[src/rtl/mesm6_pkg.sv]
// Shared types for the main-RAM arbiter: memory geometry, arbiter states, requester ids.
// Pure declarations; no logic, no latency, no flow control.
// Imported by the arbiter and its testbench.
package mesm6_pkg;

    localparam int MEM_AW = 15;
    localparam int MEM_DW = 48;

    typedef logic [MEM_DW-1:0] word_t;

    typedef enum logic [1:0] {
        IDLE,
        ISSUE,
        WAIT,
        RESP
    } arb_state_t;

    typedef enum logic {
        PORT_I,
        PORT_D
    } port_t;

endpackage

[src/rtl/memory_arbiter.sv]
// Round-robin arbiter sharing the main RAM between instruction fetch (I) and load/store (D).
// Latency: req sampled at edge k, RAM strobe after k+1, ack after k+3; one access per 4 cycles.
// Requests are level-held until ack; a stalled RAM is cut off by the TIMEOUT watchdog with bus_err.
module memory_arbiter
    import mesm6_pkg::*;
#(
    parameter int AW      = MEM_AW,
    parameter int DW      = MEM_DW,
    parameter int TIMEOUT = 15
) (
    input  logic          clk,
    input  logic          reset,
    input  logic          i_req,
    input  logic [AW-1:0] i_addr,
    output logic          i_ack,
    output logic [DW-1:0] i_rdata,
    input  logic          d_req,
    input  logic          d_we,
    input  logic [AW-1:0] d_addr,
    input  logic [DW-1:0] d_wdata,
    output logic          d_ack,
    output logic [DW-1:0] d_rdata,
    output logic          bus_err,
    output logic [AW-1:0] m_addr,
    output logic          m_read,
    output logic          m_write,
    output logic [DW-1:0] m_wdata,
    input  logic [DW-1:0] m_rdata,
    input  logic          m_done
);

    localparam logic [7:0] TO_LIMIT = 8'(TIMEOUT);

    arb_state_t state_q, state_nxt;
    port_t      grant_q, last_q, sel;
    logic       sel_vld, i_cand, d_cand;
    logic       we_q, to_q;
    logic [7:0] cnt_q, cnt_inc;

    // A port still showing its ack has just been served; its held req is stale.
    always_comb begin
        state_nxt = state_q;
        sel       = PORT_I;
        i_cand    = i_req && !i_ack;
        d_cand    = d_req && !d_ack;
        sel_vld   = i_cand || d_cand;
        cnt_inc   = cnt_q + 8'd1;

        if (i_cand && d_cand) begin
            sel = (last_q == PORT_D) ? PORT_I : PORT_D;
        end else if (d_cand) begin
            sel = PORT_D;
        end

        case (state_q)
            IDLE:    if (sel_vld) state_nxt = ISSUE;
            ISSUE:   state_nxt = WAIT;
            WAIT:    if (m_done || cnt_inc == TO_LIMIT) state_nxt = RESP;
            RESP:    state_nxt = IDLE;
            default: state_nxt = IDLE;
        endcase
    end

    always_ff @(posedge clk) begin
        if (reset) begin
            state_q <= IDLE;
            grant_q <= PORT_I;
            last_q  <= PORT_D;
            we_q    <= 1'b0;
            to_q    <= 1'b0;
            cnt_q   <= '0;
            i_ack   <= 1'b0;
            d_ack   <= 1'b0;
            bus_err <= 1'b0;
            m_read  <= 1'b0;
            m_write <= 1'b0;
            m_addr  <= '0;
            m_wdata <= '0;
            i_rdata <= '0;
            d_rdata <= '0;
        end else begin
            state_q <= state_nxt;
            i_ack   <= 1'b0;
            d_ack   <= 1'b0;
            bus_err <= 1'b0;
            m_read  <= 1'b0;
            m_write <= 1'b0;

            case (state_q)
                IDLE: begin
                    if (sel_vld) begin
                        grant_q <= sel;
                        if (sel == PORT_D) begin
                            m_addr  <= d_addr;
                            m_wdata <= d_wdata;
                            we_q    <= d_we;
                        end else begin
                            m_addr  <= i_addr;
                            m_wdata <= '0;
                            we_q    <= 1'b0;
                        end
                    end
                end
                ISSUE: begin
                    m_read  <= !we_q;
                    m_write <= we_q;
                    cnt_q   <= '0;
                    to_q    <= 1'b0;
                end
                WAIT: begin
                    if (m_done) begin
                        if (!we_q) begin
                            if (grant_q == PORT_D) d_rdata <= m_rdata;
                            else                   i_rdata <= m_rdata;
                        end
                    end else begin
                        cnt_q <= cnt_inc;
                        // Timed-out reads return zero; a timed-out write leaves d_rdata alone.
                        if (cnt_inc == TO_LIMIT) begin
                            to_q <= 1'b1;
                            if (!we_q) begin
                                if (grant_q == PORT_D) d_rdata <= '0;
                                else                   i_rdata <= '0;
                            end
                        end
                    end
                end
                RESP: begin
                    if (grant_q == PORT_D) d_ack <= 1'b1;
                    else                   i_ack <= 1'b1;
                    bus_err <= to_q;
                    last_q  <= grant_q;
                end
                default: ;
            endcase
        end
    end

endmodule

[config.mk]
export PLATFORM = ihp-sg13g2
export DESIGN_NAME = memory_arbiter
export DESIGN_NICKNAME = d
export VERILOG_FILES = /design/src/rtl/mesm6_pkg.sv /design/src/rtl/memory_arbiter.sv
export SDC_FILE = /design/constraint.sdc
export NUM_CORES = 1
export LEC_CHECK = 0
export BUFFER_PORTS_ARGS = -buffer_cell sg13g2_buf_1
export CAP_MARGIN = 20
export CORE_UTILIZATION = 56
export CTS_BUF_LIST = sg13g2_buf_8 sg13g2_buf_16
export DETAILED_ROUTE_END_ITERATION = 8
export PLACE_DENSITY = 0.88
export SYNTH_ARGS = -nofsm -noshare
export SYNTH_HDL_FRONTEND = slang
export SYNTH_SLANG_ARGS = --single-unit
[constraint.sdc]
create_clock -name clk -period 2 [get_ports clk]
set_clock_uncertainty 0.05 [all_clocks]
set_input_delay 0.1 -clock clk [delete_from_list [all_inputs] [get_ports clk]]
set_output_delay 0.1 -clock clk [all_outputs]
set_load 0.03 [all_outputs]
### Yosys cells after proc, flatten, opt, wreduce, memory -nomap -nowiden

Index checks and enable logic that the tools add are counted.

* bitwise gates (word level): 4
* muxes and demuxes: 28
* reduce and logical (&&, ||, !) cells: 19
* add/sub/neg operators: 1
* equality and inequality tests: 8

Operators by type and width (count)
* 2-to-1 mux 48 bit: 13
* case mux 8 bit (2 select lines): 1
* 2-to-1 mux 15 bit: 1
* adder 8 x 1 -> 8 bit (second input constant): 1
* == test 8 x 4 -> 1 bit (second input constant): 1
* 2-to-1 mux 1 bit: 8
* 2-to-1 mux 8 bit: 1
* != test 2 bit (second input constant): 4
* case mux 2 bit (4 select lines): 1
* AND reduction 4 bit: 2
* AND reduction 2 bit: 3
* == test 2 bit (second input constant): 2
* 2-to-1 mux 2 bit: 2
* NOT 1 bit: 4
* nonzero test 2 bit: 2
* OR reduction 2 bit: 2
* logical AND 1 bit: 3
* zero test 1 bit: 3
* AND reduction 3 bit: 1
* == test 2 x 1 -> 1 bit (second input constant): 1
* zero test 2 bit: 1
* logical OR 1 bit: 2
* case mux 1 bit (2 select lines): 1

* output and inout bits: 164
* bits in registers: 178
* bits of input ports: 132
* logic and storage cells: 75

### Longest topological paths before layout

Gate-level depths: netlist (run 1).

* word-level depth: 5
* gate-level depth with buffers: 8
* gate-level depth less buffers: 4

### Worst setup path before layout (run 1)

OpenSTA, ideal clock, no wires.

* kind: flip-flop to flip-flop
* from: reg i_ack
* to: reg m_addr[10]
* period minus slack after synthesis: 1.121 ns
* path buffers: 2
* data required time: 1.826 ns
* slack: 0.879 ns
* arrival: 0.948 ns
* library setup time: 0.124 ns
* cell stages (with the launch flop): 7
* cell sequence: dfrbpq_1 -> nand3b_1 -> and2_1 -> buf_2 -> buf_2 -> mux2_1 -> a21oi_1

* longest elaborated chain between the ends: 5
* elaborated cells between the ends (all ways): 7
* those cells by class: mux (2); reduce/logical (5)

RTL lines
* from (decl): line memory_arbiter.sv:15 `output logic i_ack,`
* from (signal assigned): line memory_arbiter.sv:72 `i_ack <= 1'b0;`
* from (signal assigned): line memory_arbiter.sv:83 `i_ack <= 1'b0;`
* from (signal assigned): line memory_arbiter.sv:130 `else i_ack <= 1'b1;`
* zero test 1 bit *: line memory_arbiter.sv:44 `i_cand = i_req && !i_ack;`
* logical AND 1 bit *: line memory_arbiter.sv:44
* logical AND 1 bit: line memory_arbiter.sv:49 `if (i_cand && d_cand) begin`
* 2-to-1 mux 1 bit: line memory_arbiter.sv:49
* 2-to-1 mux 15 bit: line memory_arbiter.sv:93 `if (sel == PORT_D) begin`
* to (signal assigned): line memory_arbiter.sv:94 `m_addr <= d_addr;`
* to (signal assigned): line memory_arbiter.sv:98 `m_addr <= i_addr;`
* to (decl): line memory_arbiter.sv:24 `output logic [AW-1:0] m_addr,`

Every way passes the cells marked *; elsewhere a longest branch is shown, timed or not.
A chain may end at the register's enable or synchronous reset.

### Worst setup path in the final report (run 1)

* from: in d_req
* to: reg m_addr[3]

* longest elaborated chain between the ends: 4
* elaborated cells between the ends (all ways): 7
* those cells by class: mux (3); reduce/logical (4)

RTL lines
* from (decl): line memory_arbiter.sv:17 `input logic d_req,`
* logical AND 1 bit *: line memory_arbiter.sv:45 `d_cand = d_req && !d_ack;`
* 2-to-1 mux 1 bit or logical AND 1 bit (tied branches): line memory_arbiter.sv:51, memory_arbiter.sv:49
* 2-to-1 mux 1 bit: line memory_arbiter.sv:49
* 2-to-1 mux 15 bit: line memory_arbiter.sv:93

Marked as above.

==> impl_metrics.ini, run 1 <==
[clock_network]
clk_path_buf_depth = 3
cts_hold_buffers = 129
clock_sinks = 178
cts_resized = 0
clock_latency_ns = 0.37
cts_tree = built
root_buffer = buf_8
htreeDepth = 5
cts_buffers = 49
cts_setup_buffers = 0
clk_pin_slew_ns = 0.03

[outcome]
violations = fanout limit
status = finished with violations

[synth]
synth_area_leaders = dfrbpq_1 (55%), mux2_1 (7.5%), a21oi_1 (6.8%)
yosys_warnings = 1
ys_seq_area_share_pct = 55.3
ys_seq_elements = 178
syn_inst = 915
synth.avg_cell_area_um2 = 17.2
yosysUniqueCellTypes = 31
synth_area_leader_cell = dfrbpq_1
syn_area_um2 = 15800
synth.top_cell.area_share_pct = 55.3

[sta]
min_period_over_period_pct = 86.5
fmax_ghz = 0.578
finalHoldViolations = 0
setup_ws_ns = 0.271
relSlewSlack_pct = 78.3
rsz0062_at_grt = no
drv_fanout = 1
finalMaxSlewViolations = 0
fin_setup_tns_ns = 0
setup_viol = 0
min_period_ns = 1.73
worst_pin_slew_ns = 0.544

[detailed_routing]
vias = 9838
wl_per_cell_um = 30.6
drc = 0
firstDrtPassIters = 4
routedLengthmetal2_mm = 24.0
vias_per_cell = 6.09
top_layer = Metal5
ant_nets = 0
routed_wl_mm = 49.4
metal4WireLength_mm = 4.56
wl_metal3_mm = 20.8
drt-initial-drc-count = 714

[critical_path]
crit_path_start_kind = primary input
worst_ep_required_time_ns = 2.18
critPathArrivalTime_ns = 1.91
cp-end-kind = flop
cp_max_fo = 8
critPathKind = primary input to flop

[place]
dp_hpwl_mm = 29.9
gp_congestion = 0.616
dp.cells = 1423
port_buffers = 295
dpl_worst_slack_ns = 0.372

[final_layout]
final_cell_count_no_fill = 1615
final_common_cell = buf_1
final_cell_mix = buf_1 (404), dfrbpq_1 (178), tiehi (178)
nNetsFinal = 1735
drive_above_1_share_pct = 4.15
diodes = 0
finish.utilization_pct = 82.7
areaGrowthSynthToFinish_pct = 46.0

[floorplan]
dieArea_um2 = 41200
fp.dieW_um = 203
start_util_pct = 56.6
tapcell.inserted = 0
chipHeight_um = 203
ios = 296
core_um2 = 27900
row_count = 44

[grt]
grtUsageTotal_pct = 15.7
global_route.overflow_total = 0
antenna_found_initial = 0
grt_pass1_wl_mm = 74.1
first_global_vias = 9752
grt_max_degree = 17

[power_and_ir_drop]
power_density_nw_per_um2 = 423
ir_worst_vdd_uv = 7460
leakage_nw = 505

[run]
drv_cap = 0

[hold_path]
worstHoldPathType = primary input to flop
[flip-flops by register name, indices dropped and copies added, names as in the netlist]
signal	flops
bus_err	1
m_addr	15
last_q	1
m_wdata	48
d_rdata	48
i_ack	1
m_read	1
we_q	1
i_rdata	48
cnt_q	8
state_q	2
d_ack	1
m_write	1
grant_q	1
to_q	1
[final cells by class]
type,instances,area (um2)
Clock inverter,14,76.2
Tie cell,178,1290
Fill cell,923,4830
Multi-Input combinational cell,565,5770
Timing Repair Buffer,545,5200
Sequential cell,178,8720
Clock buffer,49,1500
Inverter,86,472
[report_power, final]
group          switching [mW]  internal (mW)  total [mW]
sequential             0.0843           5.03        5.12
clock                    1.21           2.40        3.61
combinational           0.617          0.397        1.01
[metrics by stage]
step,hold WS (ns),power [mW],area (um2)
global placement,0.224,5.89,19300
global route,0.0588,9.97,23000
CTS,0.0329,9.62,23000
detailed placement,0.227,5.92,19300
finish,0.0388,9.73,23000
floorplan,0.164,5.64,17100
[kinds of logic (layout without fill, tap and decap cells)]
kind of cell           count (synthesis)  after routing  synth area share, %
multiplexers                          65             65                 7.48
AND/OR/NAND/NOR                      258            258                 13.9
buffers and inverters                171            694                 8.11
other                                  1            178               0.0460
flip-flops                           178            178                 55.3
AO/OA/AOI/OAI                        239            239                 14.9
XOR/XNOR                               3              3                0.276
[per-layer routing]
layer | GRT usage [%] | vias to the layer above
Metal1 | - | 4530
Metal2 | 40.9 | 4624
Metal3 | 22.6 | 670
Metal4 | 1.73 | 14
Metal5 | 0 | -
[path summary, 6_finish.rpt]
path                                         from                 endpoint  slack [ns]  depth (start not counted)
worst max-delay path                        d_req   m_addr[3]$_SDFFE_PP0P_        0.27                          8
worst min register to register  to_q$_SDFFE_PP0P_       bus_err$_SDFF_PP0_        0.23                          2
worst max register to register   i_ack$_SDFF_PP0_   m_addr[3]$_SDFFE_PP0P_        0.29                          6
worst min-delay path                        reset  state_q[0]$_SDFFE_PP0P_        0.04                          4
[synthesized netlist by cell type]
library cell  count
a21o_1            2
a21oi_1         119
a22oi_1          97
and2_1            5
and3_1            2
buf_1            46
buf_2            27
buf_4             6
buf_8             6
dfrbpq_1        178
inv_1            84
inv_2             2
mux2_1           65
nand2_1          58
nand2b_1          4
nand2b_2          1
nand3_1          99
nand3b_1          3
nand4_1           5
nor2_1           56
nor2_2            1
nor2b_1           5
nor3_1           10
nor3_2            1
nor4_1            5
nor4_2            1
o21ai_1          21
or2_1             2
tiehi             1
xnor2_1           1
xor2_1            2
[worst max-delay path: stages]
cell           delay (ns)
dlygate4sd3_1        0.36
buf_1                0.09
nor2b_1              0.12
and2_1               0.27
buf_1                0.27
mux2_1               0.22
dlygate4sd3_1        0.38
a21oi_1              0.11
Note: power is estimated with default switching activity, not from simulation.
==> inputs of run 2 (changes only) <==
Settings changed: BUFFER_PORTS_ARGS -buffer_cell sg13g2_buf_1 to default, CAP_MARGIN 20 to 5, CORE_UTILIZATION 56 to 65, DONT_BUFFER_PORTS from default to 1, PLACE_DENSITY 0.88 to 0.86.
==> impl_metrics.ini, run 2 (synthesis results as in run 1) <==
[detailed_routing]
drc = 0
routed_wl_mm = 59.8
wl_per_cell_um = 42.8
ant_nets = 0
vias = 10416
drt-initial-drc-count = 1564
vias_per_cell = 7.46
firstDrtPassIters = 5

[power_and_ir_drop]
leakage_nw = 335
p_int_mw = 7.82
clockPowerShare_pct = 37.8
p_comb_share_pct = 8.6
power_mw = 9.87
seqPwrFrac_pct = 53.6
power_density_nw_per_um2 = 444
swShare_pct = 20.8
switchingPower_mw = 2.05
ir_worst_vdd_uv = 8380

[final_layout]
final_area_um2 = 22200
final_cell_mix = dlygate4sd3_1 (216), dfrbpq_1 (178), tiehi (178)
drive_above_1_share_pct = 5.51
finish.utilization_pct = 94.6
final_common_cell = dlygate4sd3_1
reg_top3 = d_rdata (48), i_rdata (48), m_wdata (48)
fillerInstances = 400
nNetsFinal = 1517
areaGrowthSynthToFinish_pct = 40.9
diodes = 0

[critical_path]
crit_slowest_cell = dlygate4sd3_1
rr_endpoint = m_wdata[13]$_SDFFE_PP0P_
cp_max_fo = 8
crit_path_start_kind = flop
cp-end-kind = flop
critPathArrivalTime_ns = 2.16
r2r_start = state_q[0]$_SDFFE_PP0P_
path_cells = buf_1, nor2_1, and3_2, buf_1, buf_2, a22oi_1, nor2_1, dlygate4sd3_1
worst_ep_required_time_ns = 2.19
rrSetupSlack_ns = 0.04
critPathKind = flop to flop
rr_worst_depth = 8
max_stage_delay_ns = 0.43

[hold_path]
min_to = cnt_q[6]$_SDFFE_PP0P_
min-delay-start = m_done
whs_path_depth = 3
worstHoldPathType = primary input to flop

[sta]
setup_viol = 0
min_period_over_period_pct = 98.1
drv_fanout = 1
min_period_ns = 1.96
relSlewSlack_pct = 85.1
finalHoldViolations = 0
fmax_ghz = 0.510
fin_setup_tns_ns = 0
setup_ws_ns = 0.0382
finalMaxSlewViolations = 0
worst_pin_slew_ns = 0.372

[clock_network]
clk_pin_slew_ns = 0.03
clock_sinks = 178
cts_buffers = 49
cts_tree = built
clk_path_buf_depth = 3
root_buffer = buf_8
htreeDepth = 5
clock_latency_ns = 0.37

[floorplan]
fp.dieW_um = 191
core_um2 = 23500
start_util_pct = 67.1
ios = 296
row_count = 40
tapcell.inserted = 0
dieArea_um2 = 36400
chipHeight_um = 191

[grt]
grtUsageTotal_pct = 20.4
grt_max_degree = 108
grt_pass1_wl_mm = 81.2
antenna_found_initial = 0
global_route.overflow_total = 0
first_global_vias = 9423

[run]
drv_cap = 0

[outcome]
status = finished with violations
violations = fanout limit

[place]
gp_congestion = 0.601
placed_cell_area_um2 = 16900
dp_hpwl_mm = 26.0
dpl_worst_slack_ns = 0.483
port_buffers = 0
## run 2: changes by cell type in the layout (fill, tap and decap cells not counted)
| cell | before | now |
|---|---|---|
| buf_2 | 8 | 15 |
| and3_1 | 2 | 1 |
| a21o_1 | 2 | 1 |
| dlygate4sd3_1 | 129 | 216 |
| buf_8 | 36 | 33 |
| buf_4 | 1 | 5 |
| a21o_2 | 0 | 1 |
| and3_2 | 0 | 1 |
| buf_1 | 404 | 91 |
## run 2: power by group through the flow
stage,logic [mW],clock network [mW],registers (mW)
5_1_grt,0.891,3.83,5.30
3_5_place_dp,0.407,0,5.32
4_1_cts,0.690,3.56,5.28
2_1_floorplan,0.379,0,5.26
3_3_place_gp,0.394,0,5.31
6_report,0.851,3.73,5.29
## run 2: cell type report
| type | count | area [um2] | share of cell area (%) |
|---|---|---|---|
| Tie cell | 178 | 1290 | 5.81 |
| Sequential cell | 178 | 8720 | 39.2 |
| Clock buffer | 49 | 1500 | 6.77 |
| Timing Repair Buffer | 327 | 4400 | 19.8 |
| Clock inverter | 14 | 76.2 | 0.343 |
| Multi-Input combinational cell | 565 | 5770 | 26.0 |
| Inverter | 86 | 472 | 2.12 |
## run 2: worst max-delay path by stage
stage / depth (start not counted) / end / slack (ns) / start
6_report: 8 / m_wdata[13]$_SDFFE_PP0P_ / 0.04 / state_q[0]$_SDFFE_PP0P_
5_1_grt: 8 / i_rdata[30]$_SDFFE_PP0P_ / -0.006 / state_q[1]$_SDFFE_PP0P_
4_1_cts: 6 / m_addr[13]$_SDFFE_PP0P_ / 0.02 / reset
3_5_place_dp: 6 / d_rdata[8]$_SDFFE_PP0P_ / 0.48 / cnt_q[2]$_SDFFE_PP0P_
3_3_place_gp: 6 / d_rdata[9]$_SDFFE_PP0P_ / 0.49 / cnt_q[2]$_SDFFE_PP0P_
2_1_floorplan: 6 / m_addr[10]$_SDFFE_PP0P_ / 0.88 / i_ack$_SDFF_PP0_
## run 2: stage by stage
stage / instances / hold WS (ns)
2_1_floorplan: 1092 / 0.164
3_3_place_gp: 1098 / 0.149
3_5_place_dp: 1098 / 0.150
4_1_cts: 1377 / 0.0147
5_1_grt: 1397 / 0.0486
6_report: 1397 / 0.0265
## run 2: routing by layer
metal	track usage [%]	vias to the layer above	share of wire [%]	wire (um)
Metal1	-	4095	-	-
Metal2	54.0	4990	45	26700
Metal3	25.9	1273	37	22200
Metal4	5.18	58	18	10500
Metal5	0.184	-	0.49	295
## run 2: what timing repair did
action	4_1_cts	5_1_grt
endpoints found under the setup margin	0	74
endpoints found under the hold margin	173	0
resized for setup	0	16
hold buffers	216	0
setup buffers	0	6
## run 2: critical path, delay by kind of cell, from the launching register on
kind / cells / cell delay (ns)
flops: 1 / 0.24
buf+inv: 4 / 0.94
compound gates: 1 / 0.12
simple gates: 3 / 0.50
==> inputs of run 3 (changes only) <==
Settings changed: HOLD_SLACK_MARGIN from default to 0.03.
==> impl_metrics.ini, run 3 (synthesis results as in run 1) <==
[critical_path]
worst_ep_required_time_ns = 2.20
cp-end-kind = flop
critPathArrivalTime_ns = 2.19
critPathKind = flop to flop
cp_max_fo = 8
crit_path_start_kind = flop

[final_layout]
final_common_cell = dlygate4sd3_1
drive_above_1_share_pct = 5.16
areaGrowthSynthToFinish_pct = 40.7
multi_input_area_um2 = 5770
finish.utilization_pct = 94.4
nNetsFinal = 1514
seq_area_um2 = 8720
final_cell_mix = dlygate4sd3_1 (216), tiehi (178), dfrbpq_1 (176)
fillerInstances = 411
diodes = 0
reg_top3 = d_rdata (48), i_rdata (48), m_wdata (48)

[sta]
relSlewSlack_pct = 83.2
fmax_ghz = 0.502
finalMaxSlewViolations = 0
worst_pin_slew_ns = 0.422
setup_ws_ns = 0.00736
finalHoldViolations = 0
whs_ns = 0.0777
setup_viol = 0
drv_fanout = 1
min_period_over_period_pct = 99.6
min_period_ns = 1.99

[floorplan]
fp.dieW_um = 191
ios = 296
start_util_pct = 67.1
tapcell.inserted = 0
row_count = 40
core_um2 = 23500
dieArea_um2 = 36400
chipHeight_um = 191

[clock_network]
clock_sinks = 178
clk_path_buf_depth = 3
clk_pin_slew_ns = 0.03
root_buffer = buf_8
clock_latency_ns = 0.37
cts_buffers = 49
cts_tree = built
htreeDepth = 5

[place]
dp_hpwl_mm = 26.0
dpl_worst_slack_ns = 0.483
port_buffers = 0
gp_congestion = 0.601

[detailed_routing]
wl_per_cell_um = 44.1
ant_nets = 0
drt-initial-drc-count = 1798
drc = 0
vias_per_cell = 7.58
vias = 10565
firstDrtPassIters = 5
routed_wl_mm = 61.5

[outcome]
status = finished with violations
violations = fanout limit

[run]
drv_cap = 0

[power_and_ir_drop]
ir_worst_vdd_uv = 5850
leakage_nw = 333
power_density_nw_per_um2 = 447

[hold_path]
worstHoldPathType = primary input to flop

[grt]
first_global_vias = 9382
grtUsageTotal_pct = 20.0
antenna_found_initial = 0
grt_max_degree = 108
global_route.overflow_total = 0
grt_pass1_wl_mm = 80.0
[run 3: through the flow]
step           TNS [ns]  cell area (um2)  cells  power [mW]
2_1_floorplan         0            17100   1092        5.64
3_3_place_gp          0            16900   1098        5.71
3_5_place_dp          0            16900   1098        5.72
4_1_cts               0            22000   1377        9.53
5_1_grt          -0.144            22200   1394        10.1
6_report              0            22200   1394        9.92
[run 3: final timing paths]
| path | end | cells past startpoint | slack [ns] | from |
|---|---|---|---|---|
| hold reg to reg | m_write$_SDFF_PP0_ | 1 | 0.27 | state_q[1]$_SDFFE_PP0P_ |
| hold / removal | i_rdata[40]$_SDFFE_PP0P_ | 4 | 0.08 | m_done |
| setup / recovery | i_rdata[37]$_SDFFE_PP0P_ | 9 | 0.007 | state_q[1]$_SDFFE_PP0P_ |
| setup reg to reg | i_rdata[37]$_SDFFE_PP0P_ | 9 | 0.007 | state_q[1]$_SDFFE_PP0P_ |
[run 3: critical path, stage by stage, from the launching register on]
cell	delay (ns)
dfrbpq_1	0.22
buf_4	0.15
nand2b_2	0.11
nor4_2	0.20
buf_4	0.20
buf_2	0.12
buf_2	0.15
a22oi_1	0.10
a21oi_1	0.13
dlygate4sd3_1	0.43
[run 3: routing by layer]
| layer | global-route usage [%] | vias up | wire, um | share of wire [%] |
|---|---|---|---|---|
| Metal1 | - | 4108 | - | - |
| Metal2 | 52.7 | 5034 | 27100 | 44 |
| Metal3 | 25.9 | 1342 | 22900 | 37 |
| Metal4 | 4.56 | 81 | 11100 | 18 |
| Metal5 | 0.184 | - | 304 | 0.49 |
[run 3: report_power, final]
part | switching [mW] | total, mW | internal (mW)
Clock | 1.37 | 3.77 | 2.40
Combinational | 0.466 | 0.855 | 0.389
Sequential | 0.267 | 5.30 | 5.03
[run 3: area by class of cell]
cell class	count	share of cell area (%)
flip-flops and latches	178	39.3
multi-input cells	565	26.0
repair buffers	324	19.7
clock buffers	49	6.77
tie cells	178	5.82
inverters	86	2.12
clock inverters	14	0.343
[run 3: timing repair]
action,CTS,global route
setup buffers,0,2
resized for setup,0,12
endpoints found under the hold margin,173,0
endpoints found under the setup margin,0,66
hold buffers,216,0
